===== config.mk =====
export PLATFORM = ihp-sg13g2
export DESIGN_NAME = atomic_read_arbiter
export DESIGN_NICKNAME = d
export VERILOG_FILES = /design/src/rtl/atomic_read_arbiter.sv
export SDC_FILE = /design/constraint.sdc
export NUM_CORES = 1
export LEC_CHECK = 0
export BUFFER_PORTS_ARGS = -buffer_cell sg13g2_buf_2
export CAP_MARGIN = 10
export CORE_UTILIZATION = 44
export DETAILED_ROUTE_END_ITERATION = 10
export PLACE_DENSITY = 0.76
export SLEW_MARGIN = 20
export SYNTH_ARGS = -nofsm -noshare
export SYNTH_HDL_FRONTEND = slang
export SYNTH_SLANG_ARGS = --single-unit

===== constraint.sdc =====
create_clock -name clk -period 1.45 [get_ports clk]
set_input_delay 0.2175 -clock clk [delete_from_list [all_inputs] [get_ports clk]]
set_output_delay 0.2175 -clock clk [all_outputs]
set_load 0.01 [all_outputs]

===== src/rtl/atomic_read_arbiter.sv =====
// Two-requester round-robin front end that reads a 64-bit counter over a 32-bit port
// as an atomic low/high beat pair and returns the assembled value to the winner.
module atomic_read_arbiter (
    input  logic        clk,
    input  logic        reset,
    input  logic [1:0]  rd_req_i,
    output logic [1:0]  rd_valid_o,
    output logic        rd_err_o,
    output logic [63:0] rd_data_o,
    output logic        cnt_req_o,
    output logic        cnt_atomic_o,
    input  logic        cnt_ack_i,
    input  logic [31:0] cnt_count_i,
    output logic        busy_o,
    output logic        err_o
);

    typedef enum logic [2:0] {
        StIdle,
        StReqLo,
        StReqHi,
        StWaitHi,
        StResp,
        StErr
    } state_e;

    state_e      state_q;
    logic        grant_q;
    logic        last_grant_q;
    logic [31:0] low_q;
    logic [31:0] high_q;
    logic        data_en_q;
    logic        win;
    logic [1:0]  grant_vec;

    // A lone requester always wins; on a tie the one not served last time wins.
    always_comb begin
        win = 1'b0;
        if (rd_req_i == 2'b10) begin
            win = 1'b1;
        end else if (rd_req_i == 2'b11) begin
            win = ~last_grant_q;
        end
    end

    assign grant_vec = grant_q ? 2'b10 : 2'b01;

    // Only flop outputs feed this gate, so the data bus stays zero except during RESP.
    assign rd_data_o = data_en_q ? {high_q, low_q} : 64'd0;

    always_ff @(posedge clk or negedge reset) begin
        if (!reset) begin
            state_q      <= StIdle;
            grant_q      <= 1'b0;
            last_grant_q <= 1'b1;
            low_q        <= 32'd0;
            high_q       <= 32'd0;
            data_en_q    <= 1'b0;
            rd_valid_o   <= 2'b00;
            rd_err_o     <= 1'b0;
            cnt_req_o    <= 1'b0;
            cnt_atomic_o <= 1'b0;
            busy_o       <= 1'b0;
            err_o        <= 1'b0;
        end else begin
            rd_valid_o   <= 2'b00;
            rd_err_o     <= 1'b0;
            data_en_q    <= 1'b0;
            cnt_req_o    <= 1'b0;
            cnt_atomic_o <= 1'b0;
            busy_o       <= 1'b1;
            unique case (state_q)
                StIdle: begin
                    if (|rd_req_i) begin
                        state_q      <= StReqLo;
                        grant_q      <= win;
                        last_grant_q <= win;
                        cnt_req_o    <= 1'b1;
                        cnt_atomic_o <= 1'b1;
                    end else begin
                        busy_o <= 1'b0;
                    end
                end
                StReqLo: begin
                    state_q   <= StReqHi;
                    cnt_req_o <= 1'b1;
                end
                StReqHi: begin
                    if (cnt_ack_i) begin
                        low_q   <= cnt_count_i;
                        state_q <= StWaitHi;
                    end else begin
                        state_q    <= StErr;
                        rd_valid_o <= grant_vec;
                        rd_err_o   <= 1'b1;
                        err_o      <= 1'b1;
                    end
                end
                StWaitHi: begin
                    if (cnt_ack_i) begin
                        high_q     <= cnt_count_i;
                        state_q    <= StResp;
                        rd_valid_o <= grant_vec;
                        data_en_q  <= 1'b1;
                    end else begin
                        state_q    <= StErr;
                        rd_valid_o <= grant_vec;
                        rd_err_o   <= 1'b1;
                        err_o      <= 1'b1;
                    end
                end
                StResp, StErr: begin
                    state_q <= StIdle;
                    busy_o  <= 1'b0;
                end
                default: begin
                    state_q <= StIdle;
                    busy_o  <= 1'b0;
                end
            endcase
            // An ack with no beat outstanding is a protocol error; it is otherwise ignored.
            if (cnt_ack_i && (state_q == StIdle || state_q == StReqLo || state_q == StResp)) begin
                err_o <= 1'b1;
            end
        end
    end

endmodule

===== ihp-sg13g2_excerpts/config.mk =====
# Some lines of ihp-sg13g2/config.mk
# A value set with ?= is a default, which the design's own settings replace.
export DONT_USE_CELLS += \
sg13g2_lgcp_1 \
sg13g2_sighold \
sg13g2_slgcp_1 \
sg13g2_dfrbp_2
export CORE_MARGIN ?= 17.5
export PLACE_DENSITY ?= 0.65
export MIN_ROUTING_LAYER    ?= Metal2
export MAX_ROUTING_LAYER    ?= Metal5

===== ihp-sg13g2_excerpts/tech.lef =====
# Some lines of ihp-sg13g2/lef/sg13g2_tech.lef
LAYER Metal1
  TYPE ROUTING ;
  DIRECTION HORIZONTAL ;
  PITCH 0.42 ;
  WIDTH 0.16 ;
END Metal1
LAYER Metal2
  TYPE ROUTING ;
  DIRECTION VERTICAL ;
  PITCH 0.48 ;
  WIDTH 0.20 ;
END Metal2
LAYER Metal3
  TYPE ROUTING ;
  DIRECTION HORIZONTAL ;
  PITCH 0.42 ;
  WIDTH 0.20 ;
END Metal3
LAYER Metal4
  TYPE ROUTING ;
  DIRECTION VERTICAL ;
  PITCH 0.48 ;
  WIDTH 0.20 ;
END Metal4
LAYER Metal5
  TYPE ROUTING ;
  DIRECTION HORIZONTAL ;
  PITCH 0.42 ;
  WIDTH 0.20 ;
END Metal5
# Some lines of ihp-sg13g2/lef/sg13g2_stdcell.lef
SITE CoreSite
  CLASS CORE ;
  SIZE 0.48 BY 3.78 ;
END CoreSite

===== ihp-sg13g2_excerpts/setRC.tcl =====
# Some lines of ihp-sg13g2/setRC.tcl
# Resistance in kohm and capacitance in pF, per um of wire. Final timing uses extracted values instead.
set_layer_rc -layer Metal2 -resistance 2.53519E-03 -capacitance 1.69121E-04
set_layer_rc -layer Metal3 -resistance 1.54329E-03 -capacitance 1.82832E-04
set_layer_rc -layer Metal4 -resistance 6.31424E-04 -capacitance 1.66454E-04
set_layer_rc -layer Metal5 -resistance 6.84051E-04 -capacitance 8.57431E-05
set_wire_rc -signal -resistance 2.07259E-03 -capacitance 1.73072E-04
set_wire_rc -clock -resistance 2.48603E-03 -capacitance 1.44812E-04

===== ihp-sg13g2_excerpts/cells.lib =====
/* An excerpt, not the whole library; the values are those that the flow read. Cells: for some kinds
   of gate, the type with the most total area after synthesis of run 1. It also covers part of the
   worst setup path after layout of run 1. Some of that path's arcs have their delay table, in full.
   Other cells, attributes and tables are omitted. */
/* ihp-sg13g2/lib/sg13g2_stdcell_typ_1p20V_25C.lib */
library (sg13g2_stdcell_typ_1p20V_25C) {
  delay_model : table_lookup;
  capacitive_load_unit (1,pf);
  leakage_power_unit : "1pW";
  time_unit : "1ns";
  voltage_unit : "1V";
  nom_temperature : 25;
  nom_voltage : 1.2;
  operating_conditions (sg13g2_stdcell_typ_1p20V_25C) {
    process : 1;
    temperature : 25;
    voltage : 1.2;
  }
  lu_table_template (TIMING_DELAY_7x7ds1) {
    variable_1 : input_net_transition;
    variable_2 : total_output_net_capacitance;
  }
  cell (sg13g2_and2_1) {
    area : 9.072;
    cell_leakage_power : 137.61;
    pin (X) {
      direction : "output";
      function : "(A*B)";
      max_capacitance : 0.3;
      timing () {
        related_pin : "A";
        timing_sense : positive_unate;
        timing_type : combinational;
        cell_rise (TIMING_DELAY_7x7ds1) {
          index_1 ("0.0186, 0.0966, 0.174, 0.3294, 0.6408, 1.263, 2.5074");
          index_2 ("0.001, 0.0234, 0.039, 0.0648, 0.108, 0.18, 0.3");
          values ( \
            "0.0662975, 0.135082, 0.178785, 0.250414, 0.370133, 0.569514, 0.901405", \
            "0.0984872, 0.168245, 0.211872, 0.283658, 0.403311, 0.603293, 0.934841", \
            "0.119611, 0.190195, 0.234048, 0.305842, 0.425474, 0.624939, 0.957404", \
            "0.149466, 0.222967, 0.266575, 0.337999, 0.457728, 0.657588, 0.989787", \
            "0.189275, 0.270038, 0.31354, 0.384691, 0.503639, 0.703789, 1.03538", \
            "0.24278, 0.336912, 0.380839, 0.4522, 0.570777, 0.769751, 1.10164", \
            "0.314294, 0.430414, 0.478318, 0.550556, 0.670703, 0.870141, 1.2022" \
          );
        }
      }
    }
    pin (A) {
      direction : "input";
      capacitance : 0.00254256;
      rise_capacitance : 0.00254437;
      fall_capacitance : 0.00254074;
    }
    pin (B) {
      direction : "input";
      capacitance : 0.00253612;
      rise_capacitance : 0.0025895;
      fall_capacitance : 0.00248274;
    }
  }
  cell (sg13g2_buf_8) {
    area : 23.5872;
    cell_leakage_power : 692.69;
    pin (X) {
      direction : "output";
      function : "A";
      max_capacitance : 2.4;
    }
    pin (A) {
      direction : "input";
      capacitance : 0.00856578;
      rise_capacitance : 0.00870885;
      fall_capacitance : 0.00842272;
    }
  }
  cell (sg13g2_dfrbpq_1) {
    area : 48.9888;
    cell_leakage_power : 510.516;
    pin (Q) {
      direction : "output";
      function : "IQ";
      max_capacitance : 0.3;
      timing () {
        related_pin : "CLK";
        timing_sense : non_unate;
        timing_type : rising_edge;
        cell_rise (TIMING_DELAY_7x7ds1) {
          index_1 ("0.0186, 0.0966, 0.174, 0.3294, 0.6408, 1.263, 2.5074");
          index_2 ("0.001, 0.0234, 0.039, 0.0648, 0.108, 0.18, 0.3");
          values ( \
            "0.156312, 0.221556, 0.264872, 0.336742, 0.456284, 0.655461, 0.98727", \
            "0.193883, 0.259702, 0.303134, 0.374646, 0.494267, 0.693571, 1.02603", \
            "0.219552, 0.28525, 0.328671, 0.400172, 0.519756, 0.718981, 1.05283", \
            "0.258003, 0.323679, 0.367198, 0.438686, 0.558207, 0.75734, 1.0894", \
            "0.313349, 0.378983, 0.422406, 0.494019, 0.613563, 0.812697, 1.14462", \
            "0.389671, 0.455303, 0.498808, 0.570266, 0.689911, 0.889149, 1.22102", \
            "0.492522, 0.55849, 0.601935, 0.673454, 0.793027, 0.992345, 1.32417" \
          );
        }
      }
    }
    pin (CLK) {
      direction : "input";
      capacitance : 0.00276968;
      rise_capacitance : 0.00296935;
      fall_capacitance : 0.00253673;
    }
    pin (D) {
      direction : "input";
      capacitance : 0.00141962;
      rise_capacitance : 0.00140953;
      fall_capacitance : 0.00142972;
    }
    pin (RESET_B) {
      direction : "input";
      capacitance : 0.00508666;
      rise_capacitance : 0.00509659;
      fall_capacitance : 0.00507838;
    }
    ff (IQ,IQN) {
      clear : "RESET_B'";
      clocked_on : "CLK";
      next_state : "D";
    }
  }
  cell (sg13g2_mux2_1) {
    area : 18.144;
    cell_leakage_power : 246.339;
    pin (X) {
      direction : "output";
      function : "(!S*A0)+(S*A1)";
      max_capacitance : 0.3;
    }
    pin (A0) {
      direction : "input";
      capacitance : 0.00278055;
      rise_capacitance : 0.00282301;
      fall_capacitance : 0.00273808;
    }
    pin (A1) {
      direction : "input";
      capacitance : 0.00288461;
      rise_capacitance : 0.0029269;
      fall_capacitance : 0.00284232;
    }
    pin (S) {
      direction : "input";
      capacitance : 0.00505031;
      rise_capacitance : 0.00509659;
      fall_capacitance : 0.00500403;
    }
  }
}

# [Word level (Yosys, flattened, before mapping)]
# Index checks and enable logic that the tools add are counted.
[op_classes] eq_ne=8 muxes=21 n_bitwise=1 reduce_logical=12
[ops] cell="64-bit 2-to-1 mux" n=1
[ops] cell="1-bit 2-to-1 mux" n=12
[ops] cell="3-bit case mux with 4 select lines" n=1
[ops] cell="2-bit AND reduction" n=4
[ops] cell="3-bit by 2-bit == test with 1-bit output, second input constant" n=2
[ops] cell="3-bit 2-to-1 mux" n=2
[ops] cell="2-bit == test, second input constant" n=2
[ops] cell="2-bit 2-to-1 mux" n=2
[ops] cell="1-bit case mux with 2 select lines" n=2
[ops] cell="2-bit case mux with 2 select lines" n=1
[ops] cell="2-bit OR reduction" n=2
[ops] cell="3-bit by 1-bit == test with 1-bit output, second input constant" n=1
[ops] cell="3-bit == test, second input constant" n=1
[ops] cell="3-bit logical NOT" n=1
[ops] cell="3-bit OR reduction" n=1
[ops] cell="1-bit logical OR" n=2
[ops] cell="2-bit by 1-bit inequality test with 1-bit output, second input constant" n=1
[ops] cell="2-bit inequality test, second input constant" n=1
[ops] cell="2-bit nonzero test" n=1
[ops] cell="1-bit logical AND" n=1
[ops] cell="1-bit NOT" n=1
[word_totals] regBits=77 in_bits=37 elab_cells=54

# [Longest topological paths before layout]
# Gate-level depths: netlist of run 1.
[depth] depth_word=6 mapped_depth=5 mapped_depth_nobuf=3

# [Worst setup path after synthesis of run 1]
# Ideal clock, no wire load.
[synth_path] path_type="register to register" start="register state_q[2]" end="register low_q[10]" t_arrival_ns=0.880 required_time_ns=1.328 setup_slack_ns=0.448 stages_incl_launch_ff=5 n_path_buf=1 path_cell_list="dfrbpq_1 > nand2b_2 > nor3_2 > buf_8 > mux2_1"
[synth_via] elab_chain_len=2
[synth_lines] element="start: declaration" line_no="27" text="state_e state_q;"
[synth_lines] element="start signal: assignment" line_no="53" text="state_q <= StIdle;"
[synth_lines] element="start signal: assignment" line_no="75" text="state_q <= StReqLo;"
[synth_lines] element="start signal: assignment" line_no="85" text="state_q <= StReqHi;"
[synth_lines] element="3-bit by 2-bit == test with 1-bit output" line_no="72" text="unique case (state_q)"
[synth_lines] element="2-bit AND reduction (no source line)"
[synth_lines] element="end signal: assignment" line_no="90" text="low_q <= cnt_count_i;"
[synth_lines] element="end: declaration" line_no="30" text="logic [31:0] low_q;"
# No other way between the ends.
# A chain may end at the register's enable or synchronous reset.

# [Worst setup path after layout of run 1]
[layout_path] start="register data_en_q" end="output rd_data_o[27]"
[layout_via] elab_chain_len=1
[layout_lines] element="start: declaration" line_no="32" text="logic data_en_q;"
[layout_lines] element="start signal: assignment" line_no="58" text="data_en_q <= 1'b0;"
[layout_lines] element="start signal: assignment" line_no="68" text="data_en_q <= 1'b0;"
[layout_lines] element="start signal: assignment" line_no="104" text="data_en_q <= 1'b1;"
[layout_lines] element="64-bit 2-to-1 mux" line_no="49" text="assign rd_data_o = data_en_q ? {high_q, low_q} : 64'd0;"
[layout_lines] element="end: declaration" line_no="9" text="output logic [63:0] rd_data_o,"
# No other way between the ends.

# [Use of the excerpt's cells after synthesis of run 1]
[synth_cell_usage] cell="dfrbpq_1" n=77 area_um2=3772.1
[synth_cell_usage] cell="mux2_1" n=64 area_um2=1161.2
[synth_cell_usage] cell="and2_1" n=66 area_um2=598.8
[synth_cell_usage] cell="buf_8" n=7 area_um2=165.1
[synth_cell_usage] cell="types not in the excerpt (16)" n=36 area_um2=333.8
[synth_cell_usage] cell="total" n=250 area_um2=6031.1

# [Cell delays on the worst setup path of the routed design of run 1]
# With extracted wires. A load is pins plus wire; the timer also models wire resistance, so a delay can differ from the table's value at that load.
[layout_path_start] path_type="register to output" launch_clock_arrival_ns=0.3336
[layout_arcs] cell="dfrbpq_1" pins="CLK to Q" edges="rise to rise" wire_delay_in_ns=0.0000 in_slew_ns=0.0329 output_load_pF=0.0083 cell_delay_ns=0.1845
[layout_arcs] cell="buf_1" pins="A to X" edges="rise to rise" wire_delay_in_ns=0.0000 in_slew_ns=0.0437 output_load_pF=0.0362 cell_delay_ns=0.1617
[layout_arcs] cell="buf_1" pins="A to X" edges="rise to rise" wire_delay_in_ns=0.0006 in_slew_ns=0.1530 output_load_pF=0.0274 cell_delay_ns=0.1760
[layout_arcs] cell="and2_1" pins="A to X" edges="rise to rise" wire_delay_in_ns=0.0001 in_slew_ns=0.1182 output_load_pF=0.0048 cell_delay_ns=0.1162
[layout_arcs] cell="buf_2" pins="A to X" edges="rise to rise" wire_delay_in_ns=0.0000 in_slew_ns=0.0354 output_load_pF=0.0135 cell_delay_ns=0.0833
[layout_path_end] t_arrival_ns=1.0562 required_time_ns=1.2325 setup_slack_ns=0.1763

==> results of run 1 <==
==> metal layers <==
metal / share of wire [%] / vias up / GRT usage, %
Metal4: 0.27 / 0 / 0
Metal1: - / 1190 / -
Metal5: 0 / - / 0
Metal3: 46 / 8 / 11.17
Metal2: 54 / 951 / 15.87
==> cells in the final DEF (no fill, tap or decap), types with 2 or more instances in the layout <==
cell type,n
buf_2,112
dfrbpq_1,77
and2_1,66
mux2_1,64
buf_1,29
buf_8,17
nor2_1,5
inv_1,5
nand2_1,4
a21oi_1,4
buf_4,3
nand2b_1,2
or2_1,2
mux2_2,2
==> per-stage QoR <==
step           total power [mW]  std cells  instance area [µm²]  hold WS, ns  util [%]
2_1_floorplan             5.565        250                 6031       0.2471         -
3_3_place_gp              5.991        380                 7094       0.2893     53.64
3_5_place_dp              6.047        380                 7094       0.2888     53.64
4_1_cts                   7.421        400                 7503      0.02865     56.72
5_1_grt                   7.689        400                 7503      0.02292     56.72
6_report                  7.362        400                 7503      0.03947     56.72
==> registers in the layout (all words and copies together) (netlist names) <==
register,count
rd_err_o,1
busy_o,1
data_en_q,1
low_q,32
last_grant_q,1
grant_q,1
cnt_atomic_o,1
cnt_req_o,1
state_q,3
high_q,32
rd_valid_o,2
err_o,1
==> power groups by stage <==
| stage | logic (mW) | registers (mW) | clock network (mW) |
|---|---|---|---|
| 2_1_floorplan | 1.05 | 4.51 | 0 |
| 3_3_place_gp | 1.35 | 4.64 | 0 |
| 3_5_place_dp | 1.40 | 4.65 | 0 |
| 4_1_cts | 1.40 | 4.63 | 1.39 |
| 5_1_grt | 1.51 | 4.71 | 1.46 |
| 6_report | 1.38 | 4.62 | 1.36 |
==> cell type report <==
cell class              instances  area (µm²)  share of cell area [%]
clock buffers                  17       391.9                   5.224
clock inverters                 3       16.33                  0.2177
inverters                       2       10.89                  0.1451
multi-input cells             157        2032                   27.09
flip-flops and latches         77        3772                   50.28
repair buffers                144        1279                   17.05
==> kinds of logic (layout without fill, tap and decap cells) <==
family / count (synthesis) / count (layout) / synth area share (%)
simple gates: 85 / 85 / 12.79
flops: 77 / 77 / 62.55
mux: 66 / 66 / 19.92
buf+inv: 16 / 166 / 3.761
compound gates: 5 / 5 / 0.7521
xor+xnor: 1 / 1 / 0.2407
==> worst min path at each step <==
stage | to | from | cells after the start | slack (ns)
detailed placement | rd_valid_o[0] | grant_q | 1 | 0.29
CTS | rd_err_o | cnt_ack_i | 2 | 0.03
floorplan | rd_valid_o[0] | grant_q | 1 | 0.25
finish | rd_err_o | cnt_ack_i | 2 | 0.04
global route | rd_err_o | cnt_ack_i | 2 | 0.02
global placement | rd_valid_o[0] | grant_q | 1 | 0.29
==> worst max-delay path, delay by kind of cell (launching register included) <==
kind | cells | cell delay, ns
buf+inv | 3 | 0.42
flops | 1 | 0.18
simple gates | 1 | 0.12
==> metrics, run 1 <==
Leak 413.1 nW; Final HPWL DP ~8700 µm; final RePlAce weighted congestion roughly 0.55; final worst slack between 0.15 and 0.2 ns; number of clock sinks 77; Metal2 WL 5910 µm; Initial DRC Count slightly above 80; library cell with the highest instance count after synthesis dfrbpq_1; library cells used by synthesis 20; delay of the slowest critical-path stage ~0.18 ns; Final Max Slew Viols 0; fraction of layout cells with a size suffix above 1 between 30% and 40%; H-tree lvl count 4; DRT Pass-1 Iters 4; Flop pwr share a little over three fifths; die width ~150 µm; crit path DAT ~1.1 ns; GRT Util Overall 6.626%; max-fanout violation count 1; Synth area leaders dfrbpq_1 63%, mux2_1 19%, and2_1 9.9%, buf_8 2.7%, buf_1 0.84%; status finished, violations left; pin count of the biggest net entering global routing 17; syn nets between 200 and 300; routed len/inst between 20 and 30 µm; CTS clk-pin slew, worst paths 0.03 ns; area leader, netlist dfrbpq_1; Worst Tran Pin Value 0.4003 ns; Critical Path Source data_en_q; IO Port Bufs 107; Gate Count Post-Synth 250; antenna violations before repair 0; Hold Crit Class in -> reg; routed wl Metal4 about 30 µm; nets approximately 440; RSZ-0062 raised after global routing false; Post-CTS Setup Inserts 0; GR Overflow Total 0; CTS Buf Count 17; CP required between 1 and 1.5 ns; Total Wirelength about 11000 µm; share of the synthesized area in the top cell type a little over three fifths; WL Metal3 about 5100 µm; reported max-cap violation count 0; initial core utilization between 40% and 50%; crit path kind reg -> out; FP Rows 30; Clock Latency Late Sink 0.33 ns; routed vias around 2100; Layout fillers approximately 690; Crit-path slowest cell dfrbpq_1; Reg2Reg Launch Point state_q[2]; Setup Viol. Count Final 0; vias per inst around 5.4; synth-to-layout area growth 24.40%; CTS tree done; IO Pins around 110; PwrDens between 900 and 1000 nW/µm²; startpoint types flip-flop; Logic pwr share between 10% and 20%; Mean Syn Cell Area roughly 24 µm²; worst vdd ir ~9 mV; Final TNS setup 0 ns; CTS max path bufs 2; # Taps 0; slew margin rel. between 80% and 90%; Detail Route Antenna Nets 0; clock group share of total power a little under a fifth; crit path capture rd_data_o[27]; Core Footprint about 13000 µm²; Setup crit end kind output pin; fmax 0.7851 GHz; Final Cycle Share 87.84%; R2R Setup Slk between 0.2 and 0.3 ns; full die area about 23000 µm²; crit-path max FO 8; n_diodes 0; switch share 18.77%; sequential fraction of the synthesis area 62.55%; Top FF cell, synth dfrbpq_1; #FFs+latches synth slightly below 80; Clk Tree Root Cell buf_4; Worst R2R Path Depth 5; Syn. warnings 1; fin crit period between 1 and 1.5 ns; post-CTS resize count 0; pre-CTS setup slack between 0.2 and 0.3 ns; mapped cell area 6031 µm²; Int Pwr 5.980 mW; R2R Path End low_q[23]; most used cell, CP buf_1; Fin Clk Skew between 0.003 and 0.004 ns; die height between 150 and 200 µm; failing checks max-fanout violations; first-pass GRT wire length between 15000 and 20000 µm; CTS Hold Buffers Added 0; drt drc 0; top post-synthesis cells by count 77 x dfrbpq_1, 66 x and2_1, 64 x mux2_1; Hold Vio Cnt, Final 0; CP Cell Sequence buf_1 -> buf_1 -> and2_1 -> buf_2; vias in the first global route roughly 2400; P_sw between 1 and 1.5 mW
Note: power is estimated with default switching activity, not from simulation.
==> run 2: changes to the inputs <==
--- a/config.mk
+++ b/config.mk
@@ -9,7 +9,8 @@
 export CAP_MARGIN = 10
 export CORE_UTILIZATION = 44
 export DETAILED_ROUTE_END_ITERATION = 10
-export PLACE_DENSITY = 0.76
+export PLACE_DENSITY = 0.73
+export SKIP_LAST_GASP = 1
 export SLEW_MARGIN = 20
 export SYNTH_ARGS = -nofsm -noshare
 export SYNTH_HDL_FRONTEND = slang
==> run 2 against run 1 <==
  * The run still ends with max-fanout violations unresolved
  * Flip-flop and latch count unchanged
  * Maximum frequency about the same
  * Cell count unchanged
  * Critical path type unchanged
  * Sequential power about the same
  * Largest power group unchanged
  * Non-clock buffer count unchanged
  * Die area unchanged
==> metrics, run 2 (synthesized netlist as in run 1, its figures left out) <==
vias in the first global route 2519 (was 2436); Post-CTS Setup Inserts 0 (unchanged); full die area 23130 µm² (unchanged); CP required 1.23 ns (about the same); nets 436 (unchanged); first-pass GRT wire length 16410 µm (was 16880 µm); Hold Vio Cnt, Final 0 (unchanged); CTS Buf Count 17 (unchanged); IO Pins 108 (unchanged); final worst slack 0.1760 ns (was 0.1763 ns); most common cell after layout, fill and taps aside buf_2 (unchanged); Worst R2R Path Depth 5 (unchanged); fin crit period 1.274 ns (about the same); hold path depth 2 (unchanged); Total Wirelength 10720 µm (was 11030 µm); R2R Path End high_q[29] (was low_q[23]); n_diodes 0 (unchanged); hold_sp cnt_ack_i (unchanged); crit-path max FO 7 (was 8); GR Overflow Total 0 (unchanged); crit path kind reg -> out (unchanged); routed len/inst 26.81 µm (was 27.58 µm); status finished, violations left (unchanged); Layout fillers 672 (was 691); Hold Crit Class in -> reg (unchanged); DRT Pass-1 Iters 4 (unchanged); number of clock sinks 77 (unchanged); Final HPWL DP 8542 µm (was 8732 µm); Initial DRC Count 54 (was 81); R2R Setup Slk 0.31 ns (was 0.27 ns); drt drc 0 (unchanged); Clock Latency Late Sink 0.33 ns (about the same); Final TNS setup 0 ns (unchanged); startpoint types flip-flop (unchanged); CTS max path bufs 2 (unchanged); FP Rows 30 (unchanged); CTS Hold Buffers Added 0 (unchanged); Fin Clk Skew 0.004550 ns (was 0.003006 ns); CTS tree done (unchanged); pin count of the biggest net entering global routing 17 (unchanged); final RePlAce weighted congestion 0.5464 (was 0.5455); worst vdd ir 7.265 mV (was 9.013 mV); Worst Tran Pin Value 0.4050 ns (was 0.4003 ns); antenna violations before repair 0 (unchanged); Final Cycle Share 87.86% (was 87.84%); routed vias 2170 (was 2149); pre-CTS setup slack 0.2867 ns (was 0.2706 ns); die height 152.1 µm (unchanged); Final Max Slew Viols 0 (unchanged); GRT Util Overall 6.452% (was 6.626%); fmax 0.7849 GHz (was 0.7851 GHz); CTS clk-pin slew, worst paths 0.03 ns (about the same); initial core utilization 45.60% (unchanged); slew margin rel. 83.85% (was 84.04%); crit path DAT 1.06 ns (about the same); vias per inst 5.425 (was 5.373); RSZ-0062 raised after global routing false (unchanged); Clk Tree Root Cell buf_4 (unchanged); die width 152.1 µm (unchanged); max-fanout violation count 1 (unchanged); Setup crit end kind output pin (unchanged); post-CTS resize count 0 (unchanged); Regs by FF count high_q (32), low_q (32), state_q (3) (unchanged); IO Port Bufs 107 (unchanged); failing checks max-fanout violations (unchanged); highest-count cells in the layout ignoring fill and taps 114 x buf_2, 77 x dfrbpq_1, 66 x and2_1 (was 112 x buf_2, 77 x dfrbpq_1, 66 x and2_1); fraction of layout cells with a size suffix above 1 35.00% (was 34.25%); Reg2Reg Launch Point state_q[2] (unchanged); Detail Route Antenna Nets 0 (unchanged); PwrDens 976.3 nW/µm² (was 981.3 nW/µm²); # Taps 0 (unchanged); Tot Pwr 7.362 mW (about the same); Core Footprint 13230 µm² (unchanged); Setup Viol. Count Final 0 (unchanged); synth-to-layout area growth 25.03% (was 24.40%); H-tree lvl count 4 (unchanged); reported max-cap violation count 0 (unchanged); Leak 415.1 nW (was 413.1 nW); Min-Delay Endpoint rd_err_o (unchanged)
-- run 2: cell count changes in the layout (fill, tap and decap cells not counted) --
cell and delta:
buf_1 -3, buf_2 +2, buf_4 -2, buf_8 +3
-- run 2: worst max-delay path by stage --
stage / startpoint / endpoint / slack (ns)
CTS: data_en_q / rd_data_o[24] / 0.05
global route: data_en_q / rd_data_o[50] / 0.02
floorplan: state_q[2] / low_q[10] / 0.45
finish: data_en_q / rd_data_o[18] / 0.18
global placement: cnt_ack_i / high_q[27] / 0.31
detailed placement: state_q[2] / high_q[29] / 0.29
-- run 2: critical path: stages (launching register included) --
cell,delay (ns)
dfrbpq_1,0.24
buf_2,0.15
buf_1,0.14
and2_1,0.11
buf_2,0.08
-- run 2: routing by layer --
metal / vias up / wire length [µm] / GRT usage, %
Metal1: 1195 / - / -
Metal2: 966 / 5478 / 14.93
Metal4: 0 / 30 / 0
Metal3: 9 / 5215 / 11.27
Metal5: - / 0 / 0
-- run 2: power breakdown --
group          internal (mW)  total, mW  switching, mW
Clock                  0.836       1.36          0.522
Sequential              4.26       4.61          0.346
Combinational          0.899       1.40          0.496
-- run 2: area by class of cell --
type                       count  area (µm²)  area share (%)
timing repair buffer         144        1317           17.47
sequential                    77        3772           50.02
clock inverter                 3       16.33          0.2166
clock buffer                  17       391.9           5.197
multi-input combinational    157        2032           26.95
inverter                       2       10.89          0.1444
-- run 2: metrics by stage --
step / hold WS (ns) / cells / util, % / instance area (µm²)
2_1_floorplan: 0.2471 / 250 / - / 6031
3_3_place_gp: 0.2852 / 380 / 53.85 / 7123
3_5_place_dp: 0.2911 / 380 / 53.85 / 7123
4_1_cts: 0.04201 / 400 / 56.94 / 7532
5_1_grt: 0.04295 / 400 / 57.01 / 7541
6_report: 0.05398 / 400 / 57.01 / 7541
==> run 3: changes to the inputs <==
--- a/config.mk
+++ b/config.mk
@@ -5,11 +5,11 @@
 export SDC_FILE = /design/constraint.sdc
 export NUM_CORES = 1
 export LEC_CHECK = 0
-export BUFFER_PORTS_ARGS = -buffer_cell sg13g2_buf_2
 export CAP_MARGIN = 10
 export CORE_UTILIZATION = 44
 export DETAILED_ROUTE_END_ITERATION = 10
-export PLACE_DENSITY = 0.73
+export DONT_BUFFER_PORTS = 1
+export PLACE_DENSITY = 0.66
 export SKIP_LAST_GASP = 1
 export SLEW_MARGIN = 20
 export SYNTH_ARGS = -nofsm -noshare
==> constraint.sdc (replaced) <==
create_clock -name clk -period 1.1 [get_ports clk]
set_input_delay 0.165 -clock clk [delete_from_list [all_inputs] [get_ports clk]]
set_output_delay 0.165 -clock clk [all_outputs]
set_load 0.01 [all_outputs]
==> run 3 against run 2 <==
  * The flow still finishes with violations (max-fanout violations)
  * Largest cell class unchanged
  * Register-to-register slack worse by 0.22 ns
  * Via count decreased by 9.3%
  * Critical path type is now in -> async
  * Worst setup slack lost 0.14 ns
  * Highest routed layer unchanged
  * Wire length fell by 0.74%
  * Sequential power grew 32%
  * Clock skew down 0.00065 ns
  * Clock-buffer cell count unchanged
  * Combinational power up 31%
  * Sequential share of layout area is 1.4 points higher
  * Hold slack worse by 0.024 ns
==> metrics, run 3 (synthesized netlist as in run 1, its figures left out) <==
Worst R2R Path Depth 5 (unchanged); fin crit period approximately 1.1 ns; Setup Viol. Count Final 0 (unchanged); crit path kind in -> async (was reg -> out); hold path depth 2 (unchanged); CP required 1.10 ns (was 1.23 ns); IO Port Bufs 0 (was 107); CTS tree done (unchanged); initial core utilization 45.60% (unchanged); hold_sp rd_req_i[1] (was cnt_ack_i); Final Cycle Share between 90% and 100%; CP Cell Sequence dlygate4sd3_1 (was buf_2 -> buf_1 -> and2_1 -> buf_2); first-pass GRT wire length 16520 µm (was 16410 µm); CTS max path bufs 2 (unchanged); RSZ-0062 raised after global routing true (was false); Tot Pwr 9.743 mW (was 7.362 mW); Fin Clk Skew 0.003898 ns (was 0.004550 ns); number of clock sinks 77 (unchanged); DRT Pass-1 Iters 4 (unchanged); slew margin rel. 67.95% (was 83.85%); die width 152.1 µm (unchanged); highest-count cells in the layout ignoring fill and taps 75 x dfrbpq_1, 64 x mux2_1, 37 x and2_1 (was 114 x buf_2, 77 x dfrbpq_1, 66 x and2_1); Hold Vio Cnt, Final 0 (unchanged); CP Depth 1 (was 4); full die area 23130 µm² (unchanged); crit-path max FO 28 (was 7); final RePlAce weighted congestion 0.5325 (was 0.5464); CTS Buf Count 17 (unchanged); failing checks max-fanout violations (unchanged); drt drc 0 (unchanged); most common cell after layout, fill and taps aside dfrbpq_1 (was buf_2); Regs by FF count high_q (32), low_q (32), state_q (3) (unchanged); Reg2Reg Launch Point state_q[2] (unchanged); routed vias 1968 (was 2170); routed len/inst 32.96 µm (was 26.81 µm); max-fanout violation count 3 (was 1); fmax ~0.94 GHz; Leak 437.4 nW (was 415.1 nW); antenna violations before repair 0 (unchanged); GRT Util Overall 6.456% (was 6.452%); Crit-path slowest cell dlygate4sd3_1 (was dfrbpq_1); FP Rows 30 (unchanged); Worst Tran Pin Value 0.8037 ns (was 0.4050 ns); pre-CTS setup slack 0.09022 ns (was 0.2867 ns); startpoint types input port (was flip-flop); synth-to-layout area growth 21.84% (was 25.03%); Final HPWL DP 7195 µm (was 8542 µm); # Taps 0 (unchanged); vias per inst 6.093 (was 5.425); die height 152.1 µm (unchanged); status finished, violations left (unchanged); vias in the first global route 2293 (was 2519); pin count of the biggest net entering global routing 78 (was 17); Min-Delay Endpoint grant_q (was rd_err_o); R2R Path End low_q[23] (was high_q[29]); Final Max Slew Viols 0 (unchanged); reported max-cap violation count 0 (unchanged); crit path DAT 1.07 ns (was 1.06 ns); fraction of layout cells with a size suffix above 1 22.29% (was 35.00%); worst vdd ir 14.64 mV (was 7.265 mV); Initial DRC Count 83 (was 54); CTS clk-pin slew, worst paths 0.03 ns (about the same); R2R Setup Slk 0.09 ns (was 0.31 ns); Buf/Inv on CP 1 (was 3); Hold Crit Class in -> reg (unchanged); Clk Tree Root Cell buf_4 (unchanged); nets 359 (was 436); delay of the slowest critical-path stage 0.89 ns (was 0.24 ns); Total Wirelength 10650 µm (was 10720 µm); H-tree lvl count 4 (unchanged); PwrDens 1326 nW/µm² (was 976.3 nW/µm²); GR Overflow Total 0 (unchanged); n_diodes 0 (unchanged); Setup crit end kind async pin (was output pin); final worst slack 0.03296 ns (was 0.1760 ns); Detail Route Antenna Nets 0 (unchanged); IO Pins 108 (unchanged); Clock Latency Late Sink 0.33 ns (about the same); Crit path max-delay family buffers and inverters (unchanged); Core Footprint 13230 µm² (unchanged)
[run 3: changes by cell type in the layout (fill, tap and decap cells not counted), sizes merged]
cell	change
dlygate4sd3	+36
buf	-113
[run 3: worst max-delay path by stage]
stage / start / endpoint
2_1_floorplan: state_q[2] / low_q[10]
3_3_place_gp: state_q[0] / high_q[5]
3_5_place_dp: state_q[2] / low_q[23]
4_1_cts: data_en_q / rd_data_o[46]
5_1_grt: reset / high_q[17]
6_report: reset / low_q[17]
[run 3: area by class of cell]
cell class	count	area [µm²]
fillers	643	5879
flip-flops and latches	77	3776
multi-input cells	157	2085
repair buffers	67	1069
clock buffers	17	391.9
clock inverters	3	16.33
inverters	2	10.89
[run 3: routing by layer]
metal	GRT usage, %	routed length, µm
Metal3	10.66	4872
Metal5	0	0
Metal2	15.75	5770
Metal4	0	2
[run 3: metrics by stage]
stage,instances,hold WS [ns],utilization [%],area (µm²),setup TNS (ns)
floorplan,250,0.2209,-,6031,0
global placement,263,0.2262,46.43,6142,0
detailed placement,263,0.2258,46.43,6142,0
CTS,319,-0.05729,53.99,7141,0
global route,323,0.01267,55.56,7348,-1.049
finish,323,0.02996,55.56,7348,0
[run 3: power breakdown]
| group | internal, mW | switching [mW] |
|---|---|---|
| clock network | 1.10 | 0.718 |
| logic | 1.20 | 0.635 |
| registers | 5.63 | 0.461 |
| total | 7.93 | 1.81 |
[run 3: repair_timing]
action,in CTS,in global routing
setup buffers,1,2
endpoints found under the setup margin,50,54
resized for setup,7,37
hold endpoints to repair,134,49
hold buffers,35,2
